### src/rtl/vga_pkg.sv
// rtl/vga_pkg.sv - shared fetch-state encoding and line geometry constants for the VGA path
package vga_pkg;

    typedef enum logic [1:0] {
        ST_IDLE = 2'd0,
        ST_REQ  = 2'd1,
        ST_DATA = 2'd2
    } fetch_state_t;

    localparam int          LINE_NUM_W   = 10;
    localparam int          WORD_CNT_W   = 11;
    localparam logic [10:0] WORDS_MODE0  = 11'd640;
    localparam logic [10:0] WORDS_MODE1  = 11'd1024;

    // Words per scan line for the selected video mode.
    function automatic logic [10:0] line_words(input logic mode);
        return mode ? WORDS_MODE1 : WORDS_MODE0;
    endfunction

endpackage

### src/rtl/pulse_sync_rise.sv
// rtl/pulse_sync_rise.sv - two-flop synchronizer with registered rising-edge detect
module pulse_sync_rise (
    input  logic clk,
    input  logic rst_n,
    input  logic din,
    output logic rise
);

    // sh[1:0] is the metastability chain, sh[2] holds the previous synced level
    logic [2:0] sh;

    // Shift the asynchronous level through the chain and the edge register
    always_ff @(posedge clk or negedge rst_n) begin
        if (!rst_n) begin
            sh <= 3'b000;
        end else begin
            sh <= {sh[1:0], din};
        end
    end

    assign rise = sh[1] & ~sh[2];

endmodule

### src/rtl/vga_line_fetch.sv
// rtl/vga_line_fetch.sv - burst-fetches a frame line into ping-pong line buffer A or B; optional VGA_FETCH_UNDERRUN_CNT_EN adds underrun_cnt
module vga_line_fetch
    import vga_pkg::*;
#(
    parameter int LINE_STRIDE = 1024,
    parameter int BURST_LEN   = 8,
    parameter int AW          = 24
) (
    input  logic          sys_clk,
    input  logic          sys_rst_n,
    input  logic          vga_mode,
    input  logic [AW-1:0] frame_base,
    input  logic          read_buff_req,
    input  logic          read_buff_A_B,
    input  logic [9:0]    read_buff_addr,
    output logic          mem_rd_req,
    output logic [AW-1:0] mem_rd_addr,
    input  logic          mem_rd_ack,
    input  logic [15:0]   mem_rdata,
    input  logic          mem_rdata_valid,
    output logic [9:0]    buff_writeA_addr,
    output logic [15:0]   buff_writeA_data,
    output logic          buff_writeA_en,
    output logic [9:0]    buff_writeB_addr,
    output logic [15:0]   buff_writeB_data,
    output logic          buff_writeB_en,
`ifdef VGA_FETCH_UNDERRUN_CNT_EN
    output logic [15:0]   underrun_cnt,
`endif
    output logic          busy,
    output logic          underrun
);

    localparam int BW = (BURST_LEN > 1) ? $clog2(BURST_LEN) : 1;
    localparam logic [BW-1:0] BEAT_LAST = BW'(BURST_LEN - 1);

    fetch_state_t             state;
    logic                     start;

    // Line currently being fetched
    logic                     cur_ab;
    logic [LINE_NUM_W-1:0]    cur_line;
    logic                     cur_mode;
    logic [AW-1:0]            cur_base;
    logic [WORD_CNT_W-1:0]    word_idx;
    logic [BW-1:0]            beat;

    // Line requested while busy, fetched once the current burst drains
    logic                     pend_valid;
    logic                     pend_ab;
    logic [LINE_NUM_W-1:0]    pend_line;
    logic                     pend_mode;
    logic [AW-1:0]            pend_base;

    // Line to restart on at burst completion: a same-cycle start beats the latched one
    logic                     take_ab;
    logic [LINE_NUM_W-1:0]    take_line;
    logic                     take_mode;
    logic [AW-1:0]            take_base;

    logic                     wr_strobe;
    logic                     burst_done;
    logic [WORD_CNT_W-1:0]    word_next;

    function automatic logic [AW-1:0] burst_addr(input logic [AW-1:0] base,
                                                 input logic [LINE_NUM_W-1:0] line,
                                                 input logic [WORD_CNT_W-1:0] idx);
        return base + AW'(line) * AW'(LINE_STRIDE) + AW'(idx);
    endfunction

    pulse_sync_rise u_req_sync (
        .clk   (sys_clk),
        .rst_n (sys_rst_n),
        .din   (read_buff_req),
        .rise  (start)
    );

    assign take_ab    = start ? read_buff_A_B  : pend_ab;
    assign take_line  = start ? read_buff_addr : pend_line;
    assign take_mode  = start ? vga_mode       : pend_mode;
    assign take_base  = start ? frame_base     : pend_base;

    assign busy       = (state != ST_IDLE);
    assign underrun   = start & busy;
    assign wr_strobe  = (state == ST_DATA) & mem_rdata_valid;
    assign burst_done = wr_strobe & (beat == BEAT_LAST);
    assign word_next  = word_idx + 11'd1;

    // Data strobes land in the selected buffer in the same cycle; idle outputs are held at zero
    assign buff_writeA_en   = wr_strobe & ~cur_ab;
    assign buff_writeA_addr = buff_writeA_en ? word_idx[9:0] : 10'd0;
    assign buff_writeA_data = buff_writeA_en ? mem_rdata : 16'd0;
    assign buff_writeB_en   = wr_strobe & cur_ab;
    assign buff_writeB_addr = buff_writeB_en ? word_idx[9:0] : 10'd0;
    assign buff_writeB_data = buff_writeB_en ? mem_rdata : 16'd0;

    // Fetch sequencer: request a burst, count its data strobes, then advance, restart or finish
    always_ff @(posedge sys_clk or negedge sys_rst_n) begin
        if (!sys_rst_n) begin
            state       <= ST_IDLE;
            cur_ab      <= 1'b0;
            cur_line    <= '0;
            cur_mode    <= 1'b0;
            cur_base    <= '0;
            word_idx    <= '0;
            beat        <= '0;
            pend_valid  <= 1'b0;
            pend_ab     <= 1'b0;
            pend_line   <= '0;
            pend_mode   <= 1'b0;
            pend_base   <= '0;
            mem_rd_req  <= 1'b0;
            mem_rd_addr <= '0;
        end else begin
            case (state)
                ST_IDLE: begin
                    if (start) begin
                        cur_ab      <= read_buff_A_B;
                        cur_line    <= read_buff_addr;
                        cur_mode    <= vga_mode;
                        cur_base    <= frame_base;
                        word_idx    <= '0;
                        beat        <= '0;
                        mem_rd_req  <= 1'b1;
                        mem_rd_addr <= burst_addr(frame_base, read_buff_addr, '0);
                        state       <= ST_REQ;
                    end
                end

                ST_REQ: begin
                    if (mem_rd_req && mem_rd_ack) begin
                        // The burst is committed; a racing start must wait for it to drain
                        mem_rd_req <= 1'b0;
                        beat       <= '0;
                        state      <= ST_DATA;
                        if (start) begin
                            pend_valid <= 1'b1;
                            pend_ab    <= read_buff_A_B;
                            pend_line  <= read_buff_addr;
                            pend_mode  <= vga_mode;
                            pend_base  <= frame_base;
                        end
                    end else if (start) begin
                        // Abort the unacknowledged request; re-raise next cycle with the new address
                        cur_ab      <= read_buff_A_B;
                        cur_line    <= read_buff_addr;
                        cur_mode    <= vga_mode;
                        cur_base    <= frame_base;
                        word_idx    <= '0;
                        mem_rd_req  <= 1'b0;
                        mem_rd_addr <= burst_addr(frame_base, read_buff_addr, '0);
                    end else if (!mem_rd_req) begin
                        mem_rd_req <= 1'b1;
                    end
                end

                ST_DATA: begin
                    if (start) begin
                        pend_valid <= 1'b1;
                        pend_ab    <= read_buff_A_B;
                        pend_line  <= read_buff_addr;
                        pend_mode  <= vga_mode;
                        pend_base  <= frame_base;
                    end
                    if (wr_strobe) begin
                        word_idx <= word_next;
                        beat     <= beat + 1'b1;
                    end
                    if (burst_done) begin
                        if (start || pend_valid) begin
                            cur_ab      <= take_ab;
                            cur_line    <= take_line;
                            cur_mode    <= take_mode;
                            cur_base    <= take_base;
                            word_idx    <= '0;
                            pend_valid  <= 1'b0;
                            mem_rd_req  <= 1'b1;
                            mem_rd_addr <= burst_addr(take_base, take_line, '0);
                            state       <= ST_REQ;
                        end else if (word_next == line_words(cur_mode)) begin
                            state <= ST_IDLE;
                        end else begin
                            mem_rd_req  <= 1'b1;
                            mem_rd_addr <= burst_addr(cur_base, cur_line, word_next);
                            state       <= ST_REQ;
                        end
                    end
                end

                default: state <= ST_IDLE;
            endcase
        end
    end

`ifdef VGA_FETCH_UNDERRUN_CNT_EN
    // Saturating tally of underrun pulses
    always_ff @(posedge sys_clk or negedge sys_rst_n) begin
        if (!sys_rst_n) begin
            underrun_cnt <= 16'd0;
        end else if (underrun && (underrun_cnt != 16'hFFFF)) begin
            underrun_cnt <= underrun_cnt + 16'd1;
        end
    end
`endif

endmodule
### config.mk
export PLATFORM = asap7
export DESIGN_NAME = vga_line_fetch
export DESIGN_NICKNAME = d
export VERILOG_FILES = /design/src/rtl/vga_pkg.sv /design/src/rtl/pulse_sync_rise.sv /design/src/rtl/vga_line_fetch.sv
export SDC_FILE = /design/constraint.sdc
export NUM_CORES = 1
export LEC_CHECK = 0
export BUFFER_PORTS_ARGS = -buffer_cell BUFx4_ASAP7_75t_R
export CORE_ASPECT_RATIO = 0.5
export CORE_MARGIN = 0.75
export CORE_UTILIZATION = 45
export CORNER = TC
export CTS_BUF_LIST = BUFx8_ASAP7_75t_R
export CTS_CLUSTER_DIAMETER = 25
export DETAILED_ROUTE_END_ITERATION = 12
export PLACE_DENSITY_LB_ADDON = 0.12
export SYNTH_ARGS = -nofsm -noshare
export SYNTH_HDL_FRONTEND = slang
export SYNTH_SLANG_ARGS = --single-unit
### constraint.sdc
# times in ps, capacitances in fF
create_clock -name sys_clk -period 1880 [get_ports sys_clk]
set_clock_uncertainty 5 [all_clocks]
set_input_delay 94 -clock sys_clk [delete_from_list [all_inputs] [get_ports sys_clk]]
set_output_delay 94 -clock sys_clk [all_outputs]
set_load 10 [all_outputs]
== Word level (Yosys, flattened, before mapping) ==
Index checks and enable logic that the tools add are counted.

* Word-level logic and storage cells: 124
* Register bits after elaboration: 117

* Muxes and demuxes: 71
* Equality and inequality tests: 11
* Bitwise gates (word level): 8
* Reductions and logical operators: 13
* Add/sub/neg operators: 6

{| class="wikitable"
|+ Operators with widths
! cell !! number
|-
| $mux W24 || 11
|-
| $pmux W24 S3 || 2
|-
| $mux W10 || 8
|-
| $add A24 B20 Y24 || 3
|-
| $mux W11 || 6
|-
| $pmux W24 S2 || 1
|-
| $pmux W11 S3 || 1
|-
| $mux W16 || 2
|-
| $pmux W10 S3 || 1
|-
| $add A24 B11 Y24 || 1
|-
| $mux W1 || 24
|-
| $pmux W10 S2 || 1
|-
| $reduce_and A4 Y1 || 4
|-
| $add A11 B1 Y11 const B || 1
|-
| $eq A11 B11 Y1 || 1
|-
| $ne A2 B2 Y1 const B || 5
|-
| $mux W3 || 3
|-
| $pmux W1 S3 || 3
|-
| $pmux W3 S3 || 1
|-
| $and A1 B1 Y1 || 6
|-
| $mux W2 || 3
|-
| $pmux W1 S2 || 3
|-
| $pmux W2 S3 || 1
|-
| $reduce_and A2 Y1 || 2
|-
| 13 further kinds || 15
|}

== Depth between registers and ports, before layout ==
Gate-level depths: netlist (run 1).

* Depth after elaboration: 7
* Depth in mapped cells: 20
* Mapped depth without buffers: 19

== Hierarchy ==
From an unflattened synthesis (run 1), not the netlist that was laid out.

* Cell total of the unflattened synthesis: 1165
* Area, all modules: 151.238 um2

{| class="wikitable"
|+ By module, submodules not included
! module !! cells an instance !! area each (um2) !! instances
|-
| vga_line_fetch || 1158 || 149.780 || 1
|-
| pulse_sync_rise || 7 || 1.458 || 1
|}

== Worst setup path before layout (run 1) ==
OpenSTA, ideal clock, no wires.

* Path type: reg2reg
* Start: reg u_req_sync.sh[1]
* End: reg mem_rd_addr[20]
* Setup time: 26.3 ps
* Slack: 1188.5 ps
* Arrival: 660.2 ps
* Cell stages (with the launch flop): 20
* Buffers on the path: 2
* Path through: DFFASRHQNx1 -> INVx1 -> BUFx2 -> AND2x2 -> BUFx2 -> NOR2x1 -> AO21x1 -> FAx1 -> FAx1 -> FAx1 -> MAJx2 -> OA21x2 -> AOI21x1 -> AO221x1 -> AO221x1 -> OA211x2 -> XOR2x2 -> AO21x1 -> AOI211x1 -> OAI21x1

* Word-level cells in the longest chain between the ends: 6
* Elaborated cells between the ends (all ways): 12
* Classes of those cells: 1 x add/sub; 1 x eq/ne; 7 x mux; 1 x bitwise; 2 x reduce/logical

{| class="wikitable"
|+ Ends and longest elaborated chain
! item !! RTL line !! RTL
|-
| from (decl) || pulse_sync_rise.sv:10 || <nowiki>logic [2:0] sh;</nowiki>
|-
| from (signal assigned) || pulse_sync_rise.sv:17 || <nowiki>sh <= {sh[1:0], din};</nowiki>
|-
| $and A1 B1 Y1 || pulse_sync_rise.sv:21 || <nowiki>assign rise = sh[1] & ~sh[2];</nowiki>
|-
| $mux W24 || n/a ||
|-
| named net take_base[11] || vga_line_fetch.sv:59 || <nowiki>logic [AW-1:0] take_base;</nowiki>
|-
| $add A24 B20 Y24 || vga_line_fetch.sv:68 || <nowiki>return base + AW'(line) * AW'(LINE_STRIDE) + AW'(idx);</nowiki>
|-
| $mux W24 || vga_line_fetch.sv:170 || <nowiki>if (start || pend_valid) begin</nowiki>
|-
| $mux W24 || vga_line_fetch.sv:169 || <nowiki>if (burst_done) begin</nowiki>
|-
| $pmux W24 S3 || vga_line_fetch.sv:115 || <nowiki>case (state)</nowiki>
|-
| to (signal assigned) || vga_line_fetch.sv:125 || <nowiki>mem_rd_addr <= burst_addr(frame_base, read_buff_addr, '0);</nowiki>
|-
| to (signal assigned) || vga_line_fetch.sv:178 || <nowiki>mem_rd_addr <= burst_addr(take_base, take_line, '0);</nowiki>
|-
| to (signal assigned) || vga_line_fetch.sv:184 || <nowiki>mem_rd_addr <= burst_addr(cur_base, cur_line, word_next);</nowiki>
|-
| to (decl) || vga_line_fetch.sv:17 || <nowiki>output logic [AW-1:0] mem_rd_addr,</nowiki>
|}

The timed path passes the listed nets, and every way through them passes these cells. The select of a mux whose other input is x is not followed.
A chain may end at the register's enable or synchronous reset.

== Worst setup path after layout (run 1) ==
* Start: reg u_req_sync.sh[1]
* End: reg mem_rd_addr[20]

* Word-level cells in the longest chain between the ends: 6
* Elaborated cells between the ends (all ways): 12
* Classes of those cells: 1 x add/sub; 1 x eq/ne; 7 x mux; 1 x bitwise; 2 x reduce/logical

{| class="wikitable"
|+ Ends and longest elaborated chain
! item !! RTL line
|-
| $and A1 B1 Y1 * || pulse_sync_rise.sv:21
|-
| $mux W24 or $mux W10 (tied branches) || n/a
|-
| $add A24 B20 Y24 || vga_line_fetch.sv:68
|-
| $mux W24 || vga_line_fetch.sv:170
|-
| $mux W24 || vga_line_fetch.sv:169
|-
| $pmux W24 S3 || vga_line_fetch.sv:115
|}

Mark *: on every way between the ends. The rest lies on a longest branch, timed or not. The select of a mux whose other input is x is not followed.

==> impl_results.md, run 1 <==
* Total negative setup slack at 0 ps
* Seq/Total Area, Yosys at 0.298
* Final Cycle Share at 0.423
* CTS root buf: BUFx8
* Starting density of the core at 0.457
* Placed insts at 1,449
* Port bufs at 137
* DIE HEIGHT at 14.4 um
* Asr flop ratio synth at 1.00
* Setup violations, final at 0
* Clock transition at path regs at 16 ps
* Clk sinks at 117
* Status: completed
* Share of cells above drive strength 1 at 0.390
* Tot GR Track Use at 0.113
* Adder-cell share of the synthesized area at 0.0359
* Syn avg cell area at 0.130 sq um
* P&R area growth vs syn at 14.2%
* FF+latch area at 44.4 sq um
* Placed cell areas at 166 sq um
* Top_reg_cell synth: DFFASRHQNx1
* Setup crit end kind: register
* CTS tree: built
* CP Max Fanout at 27
* Xor and xnor area share after synthesis at 0.0908
* Pre-CTS WS at 1095 ps
* Area occupied by multi-input gates at 92.8 sq um
* Num ports at 138
* Post-CTS Hold Buffers at 0
* Post-layout min period at 796 ps
* Final hold vios at 0
* Largest family of logic cells by synthesized area: compound AO/OA/AOI/OAI gates
* N_diodes at 0
* GRT overflow at 0
* Syn. warnings at 1
* Netlist cell types at 45
* Post-DRT Antenna Nets at 0
* Total setup buffers inserted after CTS at 0
* Hold_ws at 31.4 ps
* FP Rows at 47
* Routed WL per cell at 2.45 um
* Compound-Gate Fraction of Synth Area at 0.282
* Clock Latency Late Sink at 65 ps
* F_max at 1260 MHz
* Total CTS buffers at 17
* Vias per cell at 7.82
* Max-cap viol count at 0
* Reg2reg start: u_req_sync.sh[1]$_DFF_PN0_
* CTS Buffer Depth at 2
* Fin cells at 1,479
* Relative slew slack at 0.178
* First-pass GRT wire length at 5.58 mm
* Fillers at 1,835
* Final core occ at 0.522
* DRC errors left at 0
* Vias in the first global route at 10,410
* H-Tree Depth at 4
* Worst Tran Pin Value at 263 ps
* CORE AREA at 325 sq um
* Post-synthesis simple-gate area fraction at 0.215
* Overall power at 0.737 mW
* Post-route cell area at 170 sq um
* CP required at 1916 ps
* Pleak at 129 nW
* Min-delay src: read_buff_req
* Drt pass-1 iters at 4
* Mapped Area at 149 sq um
* Critical path class: reg2reg
* Total number of vias at 11,565
* Yosys reg bits at 117
* Crit path launch: u_req_sync.sh[1]$_DFF_PN0_
* Wirelength, routed at 3.62 mm
* Minimum setup slack among reg-to-reg paths at 1084 ps
* Final net count at 1,419
* Final GP Congestion at 0.599
* RSZ-0062 raised after global routing: no
* Setup WS post-layout at 1084 ps
* Cell area power density at 4340 nW/um^2
* Die span in x at 27.2 um
* CP arrival at 831 ps
* Synth Instances at 1,147
* Hold Crit Class: in2reg
* DIE AREA at 390 sq um
* Max IR drop VDD at 1.11 mV
* Largest net degree at the start of global routing at 62
* Crit start category: register
* DPL Wire Length at 2.60 mm
* Max-slew violation count at 0
* Post-CTS sizing at 0
* Iteration-0 DRC Markers at 286
-- state kept, by name, summed over array words and instances, names as in the netlist --
| register | cells |
|---|---|
| cur_mode | 1 |
| pend_ab | 1 |
| pend_valid | 1 |
| pend_base | 24 |
| u_req_sync.sh | 3 |
| pend_line | 10 |
| cur_ab | 1 |
| pend_mode | 1 |
| word_idx | 11 |
| mem_rd_req | 1 |
| beat | 3 |
| cur_line | 10 |
| cur_base | 24 |
| mem_rd_addr | 24 |
| state | 2 |
-- where the power goes --
group	internal, mW	switching (mW)	total, mW	leakage, nW
combinational	0.239	0.253	0.493	103
clock	0.0360	0.0315	0.0675	5.30
sequential	0.125	0.0515	0.177	20.9
total	0.401	0.336	0.737	129
-- logic make-up (layout without fill, tap and decap cells) --
| group | after synthesis | in the layout |
|---|---|---|
| buffers and inverters | 197 | 295 |
| AND/OR/NAND/NOR | 353 | 353 |
| flip-flops | 117 | 117 |
| adder cells (fa/ha/maj) | 34 | 34 |
| other | 1 | 117 |
| XOR/XNOR | 84 | 84 |
| AO/OA/AOI/OAI | 361 | 361 |
-- Yosys cell counts (all sizes together) (2+ instances only) --
| cell type | number | area share |
|---|---|---|
| NOR3 | 7 | 0.0076 |
| INV | 119 | 0.035 |
| OA31 | 10 | 0.015 |
| AOI22 | 5 | 0.0049 |
| OA21 | 55 | 0.038 |
| AOI211 | 8 | 0.0094 |
| AO22 | 6 | 0.0053 |
| OR4 | 15 | 0.010 |
| OA221 | 4 | 0.0063 |
| OR3 | 29 | 0.017 |
| AOI21 | 39 | 0.031 |
| XOR2 | 34 | 0.037 |
| FA | 12 | 0.016 |
| OAI22 | 2 | 0.0020 |
| MAJ | 22 | 0.019 |
| XNOR2 | 50 | 0.054 |
| AO221 | 17 | 0.017 |
| AND3 | 53 | 0.031 |
| OA211 | 64 | 0.050 |
| AO31 | 2 | 0.0031 |
| OAI21 | 25 | 0.020 |
| BUF | 78 | 0.042 |
| AND2 | 57 | 0.034 |
| OR2 | 46 | 0.027 |
| AND4 | 9 | 0.0062 |
| OR5 | 3 | 0.0024 |
| AO211 | 4 | 0.0063 |
| AO21 | 109 | 0.064 |
| OA33 | 3 | 0.0029 |
| NAND3 | 2 | 0.0022 |
| DFFASRHQN | 117 | 0.30 |
| NOR2 | 62 | 0.036 |
| NAND2 | 69 | 0.041 |
| OA22 | 5 | 0.0049 |
-- metal layers --
metal,vias to the layer above,global-route usage,routed length [um]
M4,161,0.0254,299
M6,0,0,0
M2,6451,0.274,1420
M1,4214,-,-
M7,-,0,0
M5,0,0.0274,116
M3,739,0.224,1780
-- critical path: stages, from the launching register on --
cell and delay (ps):
DFFASRHQNx1 78, INVx1 104, NAND2x1 78, BUFx3 58
OA21x2 35, FAx1 30, FAx1 48, FAx1 59
MAJx2 42, OA21x2 23, AOI21x1 12, AO221x1 37
AO221x1 31, OA211x2 43, XOR2x2 37, AO21x1 20
AOI211x1 13, OAI21x1 15
-- worst paths after layout --
| check | end | cells after the start |
|---|---|---|
| min in group asynchronous | pend_base[16]$_DFFE_PN0P_ | 1 |
| max in group asynchronous | mem_rd_addr[3]$_DFFE_PN0P_ | 2 |
| min reg2reg | u_req_sync.sh[1]$_DFF_PN0_ | 1 |
| min | u_req_sync.sh[0]$_DFF_PN0_ | 1 |
| max reg2reg | mem_rd_addr[20]$_DFFE_PN0P_ | 17 |
| max | mem_rd_addr[20]$_DFFE_PN0P_ | 17 |
-- final cells by class --
type,count,area share
multi-input combinational,832,0.547
sequential,117,0.261
timing repair buffer,146,0.0870
inverter,119,0.0307
tie,117,0.0301
tap,118,0.0203
clock buffer,19,0.0196
clock inverter,11,0.00447
-- layout by cell type, fill, tap and decap left out, types with 34 or more instances in the layout --
cell and instances:
AND2x2 57, AND3x1 53, AO21x1 108, AOI21x1 39, BUFx4 137, DFFASRHQNx1 117, INVx1 121, NAND2x1 69
NOR2x1 62, OA211x2 64, OA21x2 55, OR2x2 46, TIEHIx1 117, XNOR2x2 48, XOR2x2 34
No activity file was read; power rests on OpenSTA's default activity.
==> run 2: changes to the inputs <==
--- a/config.mk
+++ b/config.mk
@@ -5,6 +5,7 @@
 export SDC_FILE = /design/constraint.sdc
 export NUM_CORES = 1
 export LEC_CHECK = 0
+export ABC_AREA = 1
 export BUFFER_PORTS_ARGS = -buffer_cell BUFx4_ASAP7_75t_R
 export CORE_ASPECT_RATIO = 0.5
 export CORE_MARGIN = 0.75
==> constraint.sdc (replaced) <==
# times in ps, capacitances in fF
create_clock -name sys_clk -period 710 [get_ports sys_clk]
set_clock_uncertainty 5 [all_clocks]
set_input_delay 35.5 -clock sys_clk [delete_from_list [all_inputs] [get_ports sys_clk]]
set_output_delay 35.5 -clock sys_clk [all_outputs]
set_load 10 [all_outputs]
==> impl_results.md, run 2 <==
* Status: completed
* Area occupied by multi-input gates at 93.4 sq um (+0.69%)
* Most frequent cell after synthesis: INVx1
* Total number of vias at 11,848 (+2.4%)
* Final hold vios at 0 (unchanged)
* F_max at 1620 MHz (+29%)
* GRT overflow at 0 (unchanged)
* DIE AREA at 394 sq um (+0.96%)
* Total setup buffers inserted after CTS at 0 (unchanged)
* Pleak at 131 nW (+0.92%)
* WL M4 at 351 um (+17%)
* Syn. warnings at 1 (unchanged)
* FP Rows at 47 (unchanged)
* DRC errors left at 0 (unchanged)
* H-Tree Depth at 4 (unchanged)
* Relative slew slack at 0.134 (-0.0440)
* Top_reg_cell synth: DFFASRHQNx1
* Total CTS buffers at 17 (unchanged)
* CP Max Fanout at 9 (-67%)
* Mapped Area at 150 sq um (+1.0%)
* Synth cell count leaders: INVx1 (170), AO21x1 (167), NOR2x1 (143)
* Yosys reg bits at 117 (unchanged)
* CORE AREA at 328 sq um (+0.63%)
* RSZ-0062 raised after global routing: no
* Switching part of the total at 0.498 (+0.0414)
* Final net count at 1,539 (+8.5%)
* Worst Tran Pin Value at 277 ps (+14.1 ps)
* N_diodes at 0 (unchanged)
* Routed WL per cell at 2.28 um (-6.6%)
* CP arrival at 656 ps (-175 ps)
* Hold Crit Class: in2reg
* Final Cycle Share at 0.868 (+0.445)
* DIE HEIGHT at 14.4 um (+0.47%)
* Iteration-0 DRC Markers at 273 (-4.5%)
* Asr flop ratio synth at 1.00 (unchanged)
* M2 WL at 1.46 mm (+2.7%)
* Fillers at 1,783 (-2.8%)
* First-pass GRT wire length at 5.66 mm (+1.3%)
* Sequential Power Share at 0.220 (-0.020)
* Clock network fraction of design power at 0.103 (+0.011)
* Setup violations, final at 0 (unchanged)
* Syn avg cell area at 0.122 sq um (-6.2%)
* Largest net degree at the start of global routing at 85 (+37%)
* Hold path cells at 3 (+2)
* Top Registers: cur_base: 24 flops, mem_rd_addr: 24 flops, pend_base: 24 flops
* Seq/Total Area, Yosys at 0.295 (-0.00307)
* Wirelength, routed at 3.66 mm (+1.1%)
* Post-layout min period at 616 ps (-180 ps)
* Min-delay src: read_buff_req
* Vias per cell at 7.40 (-5.4%)
* Top cell type's share of synthesized area at 0.295 (-0.00307)
* Clk sinks at 117 (unchanged)
* Worst Hold End: u_req_sync.sh[0]$_DFF_PN0_
* Share of cells above drive strength 1 at 0.262 (-0.129)
* Final core occ at 0.532 (+0.0103)
* CTS root buf: BUFx8
* Synth area leader: DFFASRHQNx1
* Post-DRT Antenna Nets at 0 (unchanged)
* Reg2reg start: word_idx[0]$_DFFE_PN0P_
* DPL Wire Length at 2.82 mm (+8.5%)
* Tot GR Track Use at 0.114 (+0.000866)
* Vias in the first global route at 10,839 (+4.1%)
* Num ports at 138 (unchanged)
* Starting density of the core at 0.459 (+0.00185)
* Max-slew violation count at 0 (unchanged)
* CTS tree: built
* P&R area growth vs syn at 16.0%
* M3 WL at 1.76 mm (-1.3%)
* P_sw at 0.906 mW (+170%)
* Netlist cell types at 46 (+2.2%)
* Minimum setup slack among reg-to-reg paths at 94 ps (-990 ps)
* Cell area power density at 10,500 nW/um^2 (+140%)
* Largest cells by area after synthesis: DFFASRHQNx1 (30%), AO21x1 (9.7%), NOR2x1 (8.3%)
* Final GP Congestion at 0.594 (-0.90%)
* Clock transition at path regs at 18 ps (+3 ps)
* Critical path class: reg2reg
* Drt pass-1 iters at 3 (-1)
* Max IR drop VDD at 2.85 mV (+160%)
* Worst R2R Path Depth at 17 (unchanged)
* RR Endpoint: mem_rd_addr[22]$_DFFE_PN0P_
* Most frequent cells in the layout: INVx1 (168), AO21x1 (167), NOR2x1 (143)
* Post-CTS sizing at 0 (unchanged)
* Setup crit end kind: register
* Max-cap viol count at 0 (unchanged)
* Synth Instances at 1,236 (+7.8%)
* Die span in x at 27.3 um (+0.49%)
* Commonest non-fill, non-tap cell in the layout: INVx1
* Int Power at 0.915 mW (+130%)
* Combinational Power Share at 0.677 (+0.008)
* CTS Buffer Depth at 2 (unchanged)
* Total negative setup slack at 0 ps (unchanged)
* FF+latch area at 44.4 sq um (unchanged)
* Post-CTS Hold Buffers at 5 (+5)
* CP required at 750 ps (-1166 ps)
* Clock Latency Late Sink at 67 ps (+2 ps)
* Port bufs at 137 (unchanged)
* Crit start category: register
[run 2: critical path, cell delays in order (launching register included)]
cell and delay, ps:
DFFASRHQNx1 89, NOR2x2 49, NAND3x2 41, NOR2x1 36
XOR2x2 43, INVx1 16, FAx1 79, INVx1 25
NOR2x1 26, NOR2x2 22, AND3x1 34, INVx1 13
AOI21x1 24, OAI21x1 19, AO21x1 27, AOI21x1 14
NOR2x1 13, OAI21x1 14
[run 2: how the worst max path moves through the flow]
stage,endpoint,cells after the start,from
after global placement,mem_rd_addr[14]$_DFFE_PN0P_,16,word_idx[0]$_DFFE_PN0P_
final,mem_rd_addr[22]$_DFFE_PN0P_,17,word_idx[0]$_DFFE_PN0P_
after CTS,mem_rd_addr[22]$_DFFE_PN0P_,17,word_idx[0]$_DFFE_PN0P_
after floorplan,mem_rd_addr[22]$_DFFE_PN0P_,20,u_req_sync.sh[2]$_DFF_PN0_
after global routing,mem_rd_addr[22]$_DFFE_PN0P_,17,word_idx[0]$_DFFE_PN0P_
after detailed placement,mem_rd_addr[14]$_DFFE_PN0P_,16,word_idx[0]$_DFFE_PN0P_
[run 2: layer usage]
| metal | share of wire | global-route usage |
|---|---|---|
| M7 | 0 | 0 |
| M6 | 0 | 0 |
| M5 | 0.024 | 0.0270 |
| M4 | 0.096 | 0.0267 |
| M3 | 0.48 | 0.226 |
| M2 | 0.40 | 0.275 |
[run 2: power by group through the flow]
stage	combinational, mW	sequential [mW]	clock (mW)
after floorplan	1.09	0.381	0
after global placement	1.22	0.403	0
final	1.23	0.400	0.188
after detailed placement	1.23	0.405	0
after CTS	1.23	0.400	0.190
after global routing	1.29	0.406	0.198
[run 2: final cells by class]
type	count	area share
Multi-Input combinational cell	886	0.536
Sequential cell	117	0.255
Tie cell	117	0.0294
Clock buffer	18	0.0181
Inverter	173	0.0439
Tap cell	118	0.0198
Timing Repair Buffer	158	0.0907
Clock inverter	14	0.00728
[run 2: through the flow]
stage,std cells,worst slack (ps),power (mW),hold slack [ps],cell area (sq um)
floorplan,1352,134,1.47,9.34,155
global placement,1564,103,1.62,42.5,169
detailed placement,1564,99.1,1.63,42.9,169
CTS,1601,96.6,1.82,1.64,174
global route,1601,66.8,1.89,0.263,174
finish,1601,93.8,1.82,4.68,174
[run 2: cells by family (layout without fill, tap and decap cells)]
logic type / count (synthesis) / count (layout) / share of synthesized area
other cells: 1 / 117 / 0.000291
simple gates: 415 / 415 / 0.263
compound gates: 406 / 406 / 0.286
flops: 117 / 117 / 0.295
buf+inv: 232 / 363 / 0.0824
fa+ha+maj: 13 / 13 / 0.0172
xor+xnor: 52 / 52 / 0.0557
==> run 3: changes to the inputs <==
--- a/config.mk
+++ b/config.mk
@@ -7,6 +7,7 @@
 export LEC_CHECK = 0
 export ABC_AREA = 1
 export BUFFER_PORTS_ARGS = -buffer_cell BUFx4_ASAP7_75t_R
+export CAP_MARGIN = 25
 export CORE_ASPECT_RATIO = 0.5
 export CORE_MARGIN = 0.75
 export CORE_UTILIZATION = 45
@@ -15,6 +16,9 @@
 export CTS_CLUSTER_DIAMETER = 25
 export DETAILED_ROUTE_END_ITERATION = 12
 export PLACE_DENSITY_LB_ADDON = 0.12
+export REMOVE_ABC_BUFFERS = 1
 export SYNTH_ARGS = -nofsm -noshare
 export SYNTH_HDL_FRONTEND = slang
+export SYNTH_HIERARCHICAL = 1
+export SYNTH_MINIMUM_KEEP_SIZE = 0
 export SYNTH_SLANG_ARGS = --single-unit
==> impl_results.md, run 3 <==
* Iteration-0 DRC Markers at 210 (-23%)
* Asr flop ratio synth at 1.00 (unchanged)
* Routed WL per cell at 1.99 um (-13%)
* Vias per cell at 6.99 (-5.5%)
* Cell area power density at 10,400 nW/um^2 (about the same)
* RR Endpoint: mem_rd_addr[23]$_DFFE_PN0P_
* GRT overflow at 0 (unchanged)
* DIE HEIGHT at 14.3 um (-1.0%)
* Syn avg cell area at 0.120 sq um (-0.85%)
* Final Cycle Share at 0.821 (-0.0468)
* CORE AREA at 323 sq um (-1.3%)
* P_sw at 0.867 mW (-4.3%)
* Die span in x at 27.0 um (-1.1%)
* Port bufs at 137 (unchanged)
* DIE AREA at 386 sq um (-2.1%)
* Hold Crit Class: in2async
* Slowest CP cell: DFFASRHQNx1
* Clock Latency Late Sink at 64 ps (-3 ps)
* CTS tree: built
* Status: completed
* Commonest non-fill, non-tap cell in the layout: AO21x1
* Synth cell count leaders: AO21x1 (210), NOR2x1 (177), INVx1 (153)
* Largest cells by area after synthesis: DFFASRHQNx1 (30%), AO21x1 (13%), NOR2x1 (11%)
* Drt pass-1 iters at 3 (unchanged)
* FP Rows at 47 (unchanged)
* Switching part of the total at 0.485 (-0.0128)
* Vias in the first global route at 10,119 (-6.6%)
* Int Power at 0.921 mW (+0.67%)
* Seq/Total Area, Yosys at 0.302 (+0.00692)
* Crit path largest cell delay at 70 ps (-19 ps)
* Synth Instances at 1,218 (-1.5%)
* CP Buf/Inv Count at 2 (-1)
* Critical-path cell list: NOR2x2 -> BUFx3 -> AO21x1 -> OA22x2 -> AO22x1 -> FAx1 -> INVx1 -> OA21x2 -> OAI21x1 -> OAI21x1 -> AO21x1 -> NAND2x1 -> NOR2x1 -> NAND2x1 -> XOR2x2 -> OAI21x1 -> AOI21x1 -> OAI21x1
* Final hold vios at 0 (unchanged)
* Combinational Power Share at 0.674 (-0.003)
* Overall power at 1.79 mW (-1.8%)
* Yosys reg bits at 117 (unchanged)
* Share of cells above drive strength 1 at 0.260 (-0.00204)
* Tot GR Track Use at 0.100 (-0.0141)
* N_diodes at 0 (unchanged)
* Max-cap viol count at 0 (unchanged)
* CP required at 749 ps (about the same)
* Most frequent cells in the layout: AO21x1 (210), NOR2x1 (177), INVx1 (152)
* RSZ-0062 raised after global routing: no
* Total setup buffers inserted after CTS at 0 (unchanged)
* Post-DRT Antenna Nets at 0 (unchanged)
* Largest net degree at the start of global routing at 74 (-13%)
* Wirelength, routed at 3.15 mm (-14%)
* Placed insts at 1,542 (-1.4%)
* Post-CTS sizing at 0 (unchanged)
* Total number of vias at 11,033 (-6.9%)
* Most frequent cell after synthesis: AO21x1
* Worst R2R Path Depth at 18 (+1)
* CTS root buf: BUFx8
* Critical path class: reg2reg
* Clock network fraction of design power at 0.103 (about the same)
* Top cell type's share of synthesized area at 0.302 (+0.00692)
* Max-slew violation count at 0 (unchanged)
* Post-layout min period at 583 ps (-33.2 ps)
* Sequential Power Share at 0.224 (+0.004)
* CP arrival at 622 ps (-34 ps)
* CP top delay family: compound AO/OA/AOI/OAI gates
* F_max at 1720 MHz (+5.7%)
* Clk sinks at 117 (unchanged)
* Final net count at 1,517 (-1.4%)
* DRC errors left at 0 (unchanged)
* Netlist cell types at 35 (-24%)
* H-Tree Depth at 4 (unchanged)
* Setup crit end kind: register
* Top Registers: cur_base: 24 flops, mem_rd_addr: 24 flops, pend_base: 24 flops
* Num ports at 138 (unchanged)
* Starting density of the core at 0.454 (-0.00481)
* P&R area growth vs syn at 16.7%
* Worst Tran Pin Value at 207 ps (-70.4 ps)
* First-pass GRT wire length at 5.03 mm (-11%)
* Setup violations, final at 0 (unchanged)
* Fin cells at 1,578 (-1.4%)
* Hold_ws at 2.56 ps (-2.12 ps)
* Final GP Congestion at 0.564 (-5.1%)
* Syn. warnings at 33 (+32)
* Max IR drop VDD at 2.56 mV (-10%)
* Clock transition at path regs at 15 ps (-3 ps)
* Reg2reg start: u_req_sync/sh[1]$_DFF_PN0_
* Top_reg_cell synth: DFFASRHQNx1
* Final core occ at 0.529 (-0.00253)
* Pleak at 129 nW (-1.1%)
* DPL Wire Length at 2.34 mm (-17%)
* CTS Buffer Depth at 2 (unchanged)
* Relative slew slack at 0.354 (+0.220)
* Minimum setup slack among reg-to-reg paths at 127 ps (+33 ps)
* Crit start category: register
* Crit-path most repeated cell: OAI21x1
* Synth area leader: DFFASRHQNx1
* Total CTS buffers at 17 (unchanged)
* CP Max Fanout at 30 (+21)
* Worst path depth at 18 (+1)
* Mapped Area at 147 sq um (-2.3%)
run 3: layout make-up:
type | count | area (sq um)
Fill cell | 1820 | 152
Inverter | 160 | 7.13
Sequential cell | 117 | 44.4
Tie cell | 117 | 5.12
Clock buffer | 21 | 3.67
Multi-Input combinational cell | 880 | 90.8
Tap cell | 118 | 3.44
Timing Repair Buffer | 154 | 16.0
Clock inverter | 11 | 0.685
run 3: kinds of logic (layout without fill, tap and decap cells):
kind of cell	Yosys count	in the layout	share of synthesized area
other	2	117	0.000596
AND/OR/NAND/NOR	420	420	0.266
AO/OA/AOI/OAI	385	385	0.266
adder cells (fa/ha/maj)	14	14	0.0190
buffers and inverters	219	346	0.0782
XOR/XNOR	61	61	0.0672
flip-flops	117	117	0.302
run 3: metrics by stage:
step | TNS (ps) | setup WS, ps | cell area [sq um]
6_report | 0 | 127 | 171
3_5_place_dp | 0 | 124 | 166
4_1_cts | 0 | 122 | 171
5_1_grt | 0 | 102 | 171
2_1_floorplan | -16879 | -344 | 147
3_3_place_gp | 0 | 133 | 166
run 3: timing repair:
action                     CTS  global route
hold endpoints to repair    29             0
setup endpoints to repair    0             0
hold buffers                 3             0
run 3: power by group through the flow:
stage / clock network, mW / registers [mW] / logic, mW
after global placement: 0 / 0.403 / 1.19
after global routing: 0.194 / 0.407 / 1.26
after CTS: 0.186 / 0.401 / 1.21
after detailed placement: 0 / 0.404 / 1.20
after floorplan: 0 / 0.392 / 1.05
final: 0.184 / 0.400 / 1.20
run 3: worst max-delay path by stage:
| stage | from | end |
|---|---|---|
| 6_report | u_req_sync/sh[1]$_DFF_PN0_ | mem_rd_addr[23]$_DFFE_PN0P_ |
| 3_3_place_gp | u_req_sync/sh[1]$_DFF_PN0_ | mem_rd_addr[23]$_DFFE_PN0P_ |
| 4_1_cts | u_req_sync/sh[1]$_DFF_PN0_ | mem_rd_addr[23]$_DFFE_PN0P_ |
| 3_5_place_dp | u_req_sync/sh[1]$_DFF_PN0_ | mem_rd_addr[23]$_DFFE_PN0P_ |
| 2_1_floorplan | state[0]$_DFFE_PN0P_ | word_idx[6]$_DFFE_PN0P_ |
| 5_1_grt | u_req_sync/sh[1]$_DFF_PN0_ | mem_rd_addr[23]$_DFFE_PN0P_ |
run 3: per-layer routing:
layer  wire, um  global-route usage
M3         1500               0.195
M6            0                   0
M7            0                   0
M5           64              0.0196
M4          225              0.0246
M2         1360               0.248
